### config.mk
export PLATFORM = asap7
export DESIGN_NAME = bcd_seg_decoder
export DESIGN_NICKNAME = d
export VERILOG_FILES = /design/src/rtl/bcd_seg_decoder.sv
export SDC_FILE = /design/constraint.sdc
export NUM_CORES = 1
export LEC_CHECK = 0
export BUFFER_PORTS_ARGS = -buffer_cell BUFx2_ASAP7_75t_R
export CAP_MARGIN = 25
export CELL_PAD_IN_SITES_DETAIL_PLACEMENT = 0
export CELL_PAD_IN_SITES_GLOBAL_PLACEMENT = 1
export CORE_UTILIZATION = 30
export CORNER = TC
export DETAILED_ROUTE_END_ITERATION = 12
export GPL_ROUTABILITY_DRIVEN = 0
export PLACE_DENSITY_LB_ADDON = 0.15
export SLEW_MARGIN = 40
export SYNTH_ARGS = -nofsm -noshare
export SYNTH_HDL_FRONTEND = slang
export SYNTH_SLANG_ARGS = --single-unit
export TNS_END_PERCENT = 50
### constraint.sdc
# times in ps, capacitances in fF
create_clock -name CLOCK_24 -period 370 [get_ports CLOCK_24]
set_clock_uncertainty 5 [all_clocks]
set_input_delay 37 -clock CLOCK_24 [delete_from_list [all_inputs] [get_ports CLOCK_24]]
set_output_delay 37 -clock CLOCK_24 [all_outputs]
set_load 0.5 [all_outputs]
### src/rtl/bcd_seg_decoder.sv
// Registered 8-bit binary to three-digit BCD converter with active-low
// seven-segment encoding. Fixed one-cycle latency, full throughput.

module bcd_seg_encoder (
    input  logic [3:0] digit,
    output logic [6:0] seg
);
    // Bit order g,f,e,d,c,b,a; 0 lights a segment. A-F kept for reuse.
    always_comb begin
        seg = 7'h7F;
        case (digit)
            4'h0: seg = 7'h40;
            4'h1: seg = 7'h79;
            4'h2: seg = 7'h24;
            4'h3: seg = 7'h30;
            4'h4: seg = 7'h19;
            4'h5: seg = 7'h12;
            4'h6: seg = 7'h02;
            4'h7: seg = 7'h78;
            4'h8: seg = 7'h00;
            4'h9: seg = 7'h10;
            4'hA: seg = 7'h08;
            4'hB: seg = 7'h03;
            4'hC: seg = 7'h46;
            4'hD: seg = 7'h21;
            4'hE: seg = 7'h06;
            4'hF: seg = 7'h0E;
            default: seg = 7'h7F;
        endcase
    end
endmodule

module bcd_seg_decoder (
    input  logic       CLOCK_24,
    input  logic       RESET_N,
    input  logic [7:0] value,
    input  logic       blank,
    output logic [3:0] hundreds,
    output logic [3:0] tens,
    output logic [3:0] ones,
    output logic [6:0] seg_hundreds,
    output logic [6:0] seg_tens,
    output logic [6:0] seg_ones
);
    logic [11:0] bcd;
    logic [6:0]  enc_hundreds;
    logic [6:0]  enc_tens;
    logic [6:0]  enc_ones;

    // Double-dabble, unrolled: add 3 to any nibble >= 5, then shift in the next bit.
    always_comb begin
        bcd = 12'd0;
        for (int i = 7; i >= 0; i--) begin
            if (bcd[3:0] >= 4'd5)  bcd[3:0]  = bcd[3:0]  + 4'd3;
            if (bcd[7:4] >= 4'd5)  bcd[7:4]  = bcd[7:4]  + 4'd3;
            if (bcd[11:8] >= 4'd5) bcd[11:8] = bcd[11:8] + 4'd3;
            bcd = {bcd[10:0], value[i]};
        end
    end

    bcd_seg_encoder u_enc_hundreds (.digit(bcd[11:8]), .seg(enc_hundreds));
    bcd_seg_encoder u_enc_tens     (.digit(bcd[7:4]),  .seg(enc_tens));
    bcd_seg_encoder u_enc_ones     (.digit(bcd[3:0]),  .seg(enc_ones));

    always_ff @(posedge CLOCK_24) begin
        if (!RESET_N) begin
            hundreds     <= 4'd0;
            tens         <= 4'd0;
            ones         <= 4'd0;
            seg_hundreds <= 7'h7F;
            seg_tens     <= 7'h7F;
            seg_ones     <= 7'h7F;
        end else begin
            hundreds     <= bcd[11:8];
            tens         <= bcd[7:4];
            ones         <= bcd[3:0];
            seg_hundreds <= blank ? 7'h7F : enc_hundreds;
            seg_tens     <= blank ? 7'h7F : enc_tens;
            seg_ones     <= blank ? 7'h7F : enc_ones;
        end
    end
endmodule

==> results of run 1 <==
## stage by stage
step | utilization | instances
2_1_floorplan | - | 261
3_3_place_gp | 0.350 | 363
3_5_place_dp | 0.350 | 363
4_1_cts | 0.363 | 371
5_1_grt | 0.363 | 371
6_report | 0.363 | 371
## power by group through the flow
stage	registers, mW	logic, mW	clock network (mW)
floorplan	0.106	0.0727	0
global placement	0.107	0.0889	0
detailed placement	0.107	0.0885	0
CTS	0.103	0.0886	0.0974
global route	0.103	0.0930	0.0999
finish	0.103	0.0878	0.0964
## per-layer routing
metal | vias to the layer above | share of wire
M7 | - | 0
M4 | 16 | 0.083
M3 | 101 | 0.46
M6 | 0 | 0
M5 | 0 | 0.032
M1 | 933 | -
M2 | 1141 | 0.42
## final timing paths
kind	endpoint	slack (ps)	cells after the start
hold / removal	hundreds[0]$_SDFF_PN0_	5	2
setup / recovery	seg_ones[5]$_SDFF_PP1_	79	10
## sequential cells by signal (all words and copies together), names as in the netlist
register	count
ones	4
tens	4
seg_tens	7
seg_hundreds	5
hundreds	2
seg_ones	7
## cell type report
type / instances / area, um2
fill: 506 / 61.6
multi-input combinational: 165 / 17.2
sequential: 29 / 8.46
timing repair buffer: 51 / 3.98
tap: 72 / 2.10
inverter: 44 / 2.00
clock buffer: 8 / 1.21
tie: 2 / 0.0875
## cell families (layout without fill, tap and decap cells)
kind of cell,Yosys count,after routing,share of synthesized area
fa+ha+maj,2,2,0.00881
compound gates,76,76,0.282
xor+xnor,9,9,0.0499
simple gates,78,78,0.236
other cells,1,2,0.00147
flops,29,29,0.284
buf+inv,65,103,0.138
## cell usage after synthesis
cell type	number
BUFx6f	2
AO21x2	4
AND4x1	5
XOR2x2	1
TIELOx1	1
NAND2x1	15
OAI22x1	1
INVx2	1
NAND3x1	1
BUFx12f	2
AND2x2	18
AO22x1	1
AOI21x1	8
OA211x2	10
AO211x2	1
DFFHQNx1	29
INVx1	42
NOR2x1	9
AO221x1	1
MAJx2	2
AOI211x1	1
AND3x1	12
OR3x1	8
AO21x1	26
XNOR2x2	5
AOI22x1	2
OA222x2	1
OA21x2	9
OAI21x1	5
INVx5	1
XNOR2x1	3
AO31x2	1
BUFx3	4
OR4x1	5
BUFx2	13
OR2x2	5
AO32x1	5
==> key figures, run 1 <==
Power
  • Clock power frac: 0.336
  • Tot Pwr: 0.287 mW
  • Peak supply drop: 3170 uV
  • Sw frac: 0.281
  • Logic pwr share: 0.306
  • Int Power: 0.206 mW
  • Sw Pwr: 0.0805 mW
  • Seq pwr share: 0.358
  • PwrDens: 8190 nW/um2
  • Leakage: 28.7 nW

Floorplan
  • Die W: 12.0 um
  • Die ar.: 143 um2
  • Core area: 96.6 um2
  • DIE HEIGHT: 12.0 um
  • IO Pins: 44
  • Initial Utilization: 0.309
  • FP Rows: 36

Clocking
  • CTS tree: done
  • H-tree levels: 2
  • Clock sink count: 29
  • Post-CTS Setup Bufs: 0
  • Cts hold-fix bufs: 0
  • Root buffer cell: BUFx2
  • CTS resizes: 0
  • Reg clk slew, reported paths: 30 ps
  • Clock Tree Buf Depth: 2
  • Total CTS buffers: 5

Global routing
  • Largest net degree at the start of global routing: 25
  • Grt M4 use: 0.0132
  • Total global routing overflow: 0
  • Number of global-route vias before repair: 2034
  • M3 Use GR: 0.0988
  • M2 Usage GRT: 0.118
  • Gr usage total: 0.0510
  • Top Usage Layer GRT: M2
  • Global-route wire length before repair: 940 um

Timing
  • RSZ-0062 raised after global routing: no
  • Relative slew margins: 0.669
  • WHS: 4.89 ps
  • Worst Slack Setup Final: 79.1 ps
  • Worst Max-Slew Pin Slew: 106 ps
  • F_max: 3.44 GHz
  • Final Setup Violations: 0
  • Final period utilization: 0.786
  • Final hold viol count: 0
  • Fin Setup TNS: 0 ps
  • Post-route minimum period: 291 ps
  • Max-slew violations: 0

Worst setup path
  • CP max stage delay: 48 ps
  • WP data required: 411 ps
  • Worst EP arrival: 332 ps
  • Crit. Startpoint: value[7]
  • Crit-path cells: BUFx2 > BUFx6f > AND2x2 > AND2x2 > AO32x1 > AOI22x1 > OA211x2 > OA211x2 > OR3x1 > AO21x2
  • Critical-path top delay cell: OA211x2
  • Crit path max-delay family: compound AO/OA/AOI/OAI gates
  • Startpoint Class: input port
  • Worst setup EP type: flip-flop
  • Max Fanout on Critical Path: 24
  • WS Path Type: input port to flip-flop
  • Bufs and invs on worst path: 2

Synth
  • Ranking of synthesized cells by area: DFFHQNx1 (28%), AO21x1 (7.6%), INVx1 (6.2%), AND2x2 (5.3%), NAND2x1 (4.4%)
  • YS warnings: 1
  • Mean Syn Cell Area: 0.115 um2
  • Post-synth top area share: 0.284
  • Dominant cell type by area after synthesis: DFFHQNx1
  • Netlist cell types: 37
  • Cell area after synthesis: 29.8 um2
  • FF+latch count, synth: 29
  • Cells after synthesis: 260
  • Register area share after synthesis: 0.284

Drt
  • # DRC: 0
  • Wire length on M4: 49 um
  • Final WL: 590 um
  • Detailed-route via count: 2191
  • Post-DRT Antenna Nets: 0
  • Drt pass-1 iters: 4
  • Drt wl/cell: 1.59 um
  • M2 wire length: 248 um
  • Drt via density: 5.91
  • Routed wl M3: 272 um
  • 1st-iter DRT viols: 49

Outcome
  • Status: complete, no violations

Cells and area
  • Layout cell share with drive strength beyond 1: 0.395
  • Final nets: 309
  • Design area: 35.0 um2
  • Antenna diodes: 0
  • Commonest non-fill, non-tap cell in the layout: BUFx2
  • Area Growth Syn to Fin: 17.5%
  • Most frequent cells in the layout: BUFx2 (46), INVx1 (42), DFFHQNx1 (29), AO21x1 (26), AND2x2 (18)

Placement
  • IO buf count: 41
  • Pre-CTS WS: 28.1 ps
  • Area post-placement: 33.8 um2
  • Dpl hpwl: 468 um

Hold path
  • HP Class: input port to flip-flop
  • Hold Crit Start: RESET_N

Flow run
  • Max_cap viols: 0
Power figures use the tool's default switching activity.
==> run 2: changes to the inputs <==
- ABC_AREA: default -> 1
- clock period: 370 -> 305 ps (I/O delays scaled with it)
==> key figures, run 2 <==
Global routing
  • Gr usage total: 0.0465
  • Global-route wire length before repair: 766 um
  • Total global routing overflow: 0
  • Largest net degree at the start of global routing: 10
  • Number of global-route vias before repair: 1898

Flow run
  • Max_cap viols: 0

Floorplan
  • Die ar.: 126 um2
  • IO Pins: 44
  • Die W: 11.2 um
  • DIE HEIGHT: 11.2 um
  • Core area: 81.8 um2
  • FP Rows: 33
  • Initial Utilization: 0.311

Synth
  • Mean Syn Cell Area: 0.115 um2
  • YS warnings: 1
  • Cells after synthesis: 221
  • Ranking of synthesized cells by area: DFFHQNx1 (33%), OAI21x1 (9.6%), NOR2x1 (8.9%), INVx1 (8.8%), NAND2x1 (7.9%)
  • FF+latch count, synth: 29
  • Async S/R FF share, synth: 0
  • Register area share after synthesis: 0.332
  • Post-synth top area share: 0.332
  • Netlist cell types: 26
  • Count leader, synth: INVx1
  • Cell area after synthesis: 25.4 um2
  • Synth Flop Type: DFFHQNx1
  • Synth top cells by count: INVx1 (51), DFFHQNx1 (29), NOR2x1 (26), NAND2x1 (23), OAI21x1 (21)
  • Dominant cell type by area after synthesis: DFFHQNx1

Drt
  • # DRC: 0
  • Drt via density: 4.71
  • Post-DRT Antenna Nets: 0
  • Drt pass-1 iters: 3
  • Drt wl/cell: 1.10 um
  • Final WL: 424 um
  • Detailed-route via count: 1807
  • 1st-iter DRT viols: 17

Clocking
  • H-tree levels: 2
  • CTS tree: done
  • Clock sink count: 29
  • Clock Tree Buf Depth: 2
  • Total CTS buffers: 5
  • Root buffer cell: BUFx2
  • Reg clk slew, reported paths: 27 ps

Cells and area
  • Multi-input logic area: 14.2 um2
  • Top flop regs: seg_ones: 7 flops, seg_tens: 7 flops, seg_hundreds: 5 flops
  • Area Growth Syn to Fin: 43.4%
  • Register area: 8.46 um2
  • # fillers: 461
  • Most frequent cells in the layout: BUFx3 (48), BUFx2 (46), INVx1 (44), DFFHQNx1 (29), NOR2x1 (25)
  • Final nets: 328
  • Layout cell share with drive strength beyond 1: 0.456
  • Non-Filler Instances: 384
  • Antenna diodes: 0
  • Commonest non-fill, non-tap cell in the layout: BUFx3

Outcome
  • Status: finished, violations left
  • Failing checks: setup timing

Placement
  • Pre-CTS WS: -138 ps
  • IO buf count: 41
  • Cells after DPL: 369
  • Dpl hpwl: 377 um

Timing
  • Worst Slack Setup Final: -65.1 ps
  • Post-route minimum period: 370 ps
  • Final Setup Violations: 24
  • Worst Max-Slew Pin Slew: 62.9 ps
  • Max-slew violations: 0
  • Relative slew margins: 0.804
  • F_max: 2.70 GHz
  • Final period utilization: 1.21
  • Fin Setup TNS: -1043 ps
  • WHS: 5.16 ps
  • RSZ-0062 raised after global routing: yes
  • Final hold viol count: 0

Power
  • Peak supply drop: 2210 uV
  • PwrDens: 11600 nW/um2
  • Leakage: 30.5 nW

Worst setup path
  • Startpoint Class: input port
  • WP data required: 337 ps
  • Bufs and invs on worst path: 3
  • WS Path Type: input port to flip-flop
  • Worst EP arrival: 402 ps
  • Crit path max-delay family: compound AO/OA/AOI/OAI gates
  • CP max stage delay: 48 ps
  • Critical-path top delay cell: XOR2x2
  • Max Fanout on Critical Path: 5
  • Crit-path cells: BUFx12f > AOI21x1 > OAI21x1 > AOI21x1 > BUFx3 > NOR2x1 > NOR2x1 > AOI21x1 > OAI21x1 > NAND3x1 > AOI21x1 > NAND2x1 > NAND2x1 > NAND2x2 > XOR2x2 > INVx1 > OA211x2 > OAI21x1
  • Worst setup EP type: flip-flop
  • CP dominant cell by count: AOI21x1

Hold path
  • HP Class: input port to flip-flop
## run 2: cell types whose count changed after synthesis, moves of 6 or more
cell and change:
AO21x1 -20, NOR2x1 +17, OAI21x1 +16, AND2x2 -12, AND3x1 -10, INVx1 +9
OA211x2 -9, AOI21x1 +8, NAND2x1 +8, OA21x2 -8, BUFx2 -7, XOR2x2 +7
OR3x1 -6
## run 2: logic make-up after synthesis
| family | synth area share |
|---|---|
| XOR/XNOR | 0.0504 |
| other | 0.00172 |
| buffers and inverters | 0.122 |
| AO/OA/AOI/OAI | 0.228 |
| flip-flops | 0.332 |
| AND/OR/NAND/NOR | 0.266 |
## run 2: path summary, 6_finish.rpt
kind	startpoint	end	slack, ps	depth (start not counted)
max	value[5]	seg_tens[3]$_SDFF_PP1_	-65	18
min	blank	seg_hundreds[4]$_SDFF_PP1_	5	2
## run 2: through the flow
step                       util  power, mW  cell area, um2
after floorplan               -      0.278            25.6
after detailed placement  0.417      0.350            34.1
after CTS                 0.439      0.423            35.9
final                     0.446      0.425            36.5
after global placement    0.417      0.350            34.1
after global routing      0.446      0.442            36.5
## run 2: per-layer routing
metal  wire length [um]  vias up  share of wire  GRT usage
M3                  206       51           0.49     0.0940
M6                    0        0              0          0
M7                    0        -              0          0
M2                  165      886           0.39     0.0955
M1                    -      850              -          -
M5                   18        0          0.042     0.0225
M4                   34       20          0.080     0.0152
## run 2: timing repair
item	CTS	global route
resized for setup	19	6
hold endpoints to repair	1	5
pin swaps	35	15
setup buffers	4	1
cloned	0	0
endpoints found under the setup margin	24	24
hold buffers	1	1
## run 2: report_power, final
part | switching (mW) | internal [mW] | total [mW] | leakage, nW
Sequential | 0.00372 | 0.134 | 0.138 | 6.47
Combinational | 0.114 | 0.108 | 0.221 | 23.4
Clock | 0.0388 | 0.0271 | 0.0658 | 0.622
Total | 0.156 | 0.269 | 0.425 | 30.5
## run 2: layout make-up
cell class,count,area share
Multi-Input combinational cell,128,0.389
Timing Repair Buffer,96,0.237
Sequential cell,29,0.232
Inverter,55,0.0703
Tap cell,66,0.0528
Clock buffer,7,0.0152
Tie cell,2,0.00240
Clock inverter,1,0.00200
==> run 3: changes to the inputs <==
- PLACE_DENSITY: default -> 0.64
- PLACE_DENSITY_LB_ADDON: 0.15 -> default
==> key figures, run 3 (same netlist as run 2, synthesis figures left out) <==
Global routing
  • Number of global-route vias before repair: 1831
  • Total global routing overflow: 0
  • Gr usage total: 0.0436
  • Global-route wire length before repair: 730 um
  • Largest net degree at the start of global routing: 10

Outcome
  • Failing checks: setup timing
  • Status: finished, violations left

Timing
  • F_max: 2.66 GHz
  • Final period utilization: 1.23
  • Worst Slack Setup Final: -71.0 ps
  • Relative slew margins: 0.781
  • Final hold viol count: 0
  • Final Setup Violations: 24
  • RSZ-0062 raised after global routing: yes
  • Post-route minimum period: 376 ps
  • Max-slew violations: 0
  • Worst Max-Slew Pin Slew: 69.9 ps

Drt
  • Post-DRT Antenna Nets: 0
  • M2 wire length: 166 um
  • 1st-iter DRT viols: 18
  • Drt via density: 4.76
  • Drt pass-1 iters: 2
  • Routed wl M3: 201 um
  • # DRC: 0
  • Detailed-route via count: 1820
  • Final WL: 415 um
  • Drt wl/cell: 1.09 um
  • Wire length on M4: 32 um

Floorplan
  • FP Rows: 33
  • Core area: 81.8 um2
  • Initial Utilization: 0.311
  • DIE HEIGHT: 11.2 um
  • Die W: 11.2 um
  • Die ar.: 126 um2
  • IO Pins: 44

Worst setup path
  • Startpoint Class: input port
  • Worst setup EP type: flip-flop
  • WS Path Type: input port to flip-flop
  • WP data required: 336 ps
  • Max Fanout on Critical Path: 5
  • Worst EP arrival: 407 ps

Flow run
  • Max_cap viols: 0

Cells and area
  • Area Growth Syn to Fin: 43.4%
  • Register area: 8.46 um2
  • Most frequent cells in the layout: INVx1 (45), BUFx3 (45), BUFx2 (44), DFFHQNx1 (29), NOR2x1 (25)
  • Final nets: 326
  • Top flop regs: seg_ones: 7 flops, seg_tens: 7 flops, seg_hundreds: 5 flops
  • Multi-input logic area: 14.2 um2
  • Fin util: 0.446
  • # fillers: 445
  • Layout cell share with drive strength beyond 1: 0.446
  • Antenna diodes: 0

Clocking
  • Root buffer cell: BUFx2
  • CTS tree: done
  • Clock Tree Buf Depth: 2
  • Clock sink count: 29
  • Reg clk slew, reported paths: 27 ps
  • H-tree levels: 2
  • Total CTS buffers: 5

Placement
  • Dpl hpwl: 368 um
  • IO buf count: 41

Hold path
  • Hold Crit Endpoint: hundreds[0]$_SDFF_PN0_
  • Hold Crit Start: RESET_N
  • HP Class: input port to flip-flop
  • Hold Path Depth: 2

Power
  • Tot Pwr: 0.441 mW
  • Leakage: 30.6 nW
  • Peak supply drop: 2920 uV
  • PwrDens: 12100 nW/um2
run 3: changes by cell type in the layout (fill, tap and decap cells not counted), sizes merged:
cell,change
INV,-1
BUF,-1
run 3: routing by layer:
metal,up-vias,part of all wire,track usage
M1,846,-,-
M2,902,0.40,0.0896
M3,57,0.48,0.0895
M4,15,0.077,0.0148
M5,0,0.034,0.0184
M6,0,0,0
M7,-,0,0
run 3: where the power goes:
part | total [mW] | internal (mW) | switching, mW
clock | 0.0796 | 0.0422 | 0.0375
combinational | 0.223 | 0.110 | 0.114
sequential | 0.138 | 0.134 | 0.00376
run 3: worst max-delay path by stage:
stage,from,end,slack [ps],cells past startpoint
floorplan,value[5],seg_tens[3]$_SDFF_PP1_,-154,17
global placement,value[7],seg_ones[5]$_SDFF_PP1_,-134,18
detailed placement,value[5],seg_tens[3]$_SDFF_PP1_,-135,18
CTS,value[7],seg_ones[5]$_SDFF_PP1_,-80,18
global route,value[7],seg_ones[1]$_SDFF_PP1_,-86,19
finish,value[7],seg_ones[5]$_SDFF_PP1_,-71,18
run 3: area by class of cell:
cell class	count	area share
multi-input combinational	128	0.389
timing repair buffer	94	0.232
sequential	29	0.232
inverter	55	0.0699
tap	66	0.0528
clock buffer	8	0.0220
tie	2	0.00240
run 3: metrics by stage:
stage               setup TNS, ps  hold slack (ps)  setup slack [ps]  instance area, um2  std cells
floorplan                   -2865             31.5              -154                25.6        222
detailed placement          -2739             55.5              -135                33.9        366
global placement            -2659             56.1              -134                33.9        366
CTS                         -1277             1.11             -79.9                36.2        381
global route                -1513            0.363             -86.0                36.5        382
finish                      -1179             2.02             -71.0                36.5        382
run 3: worst max-delay path: stages:
cell and delay (ps):
BUFx12f 14, AND2x4 20, OAI21x1 16, AOI21x1 17
BUFx3 27, BUFx6f 19, OAI21x1 17, OAI21x1 15
AOI21x1 22, XOR2x2 34, OAI21x1 19, NAND2x1 14
NAND3x1 15, AOI21x1 24, XOR2x2 49, INVx2 14
AO21x1 24, OAI21x1 12
run 3: timing repair:
action | CTS | global route
setup buffers | 7 | 1
hold buffers | 1 | 0
gates resized for setup | 22 | 2
gates cloned | 0 | 0
pin swaps | 48 | 23
endpoints found under the setup margin | 24 | 24
hold endpoints to repair | 1 | 0
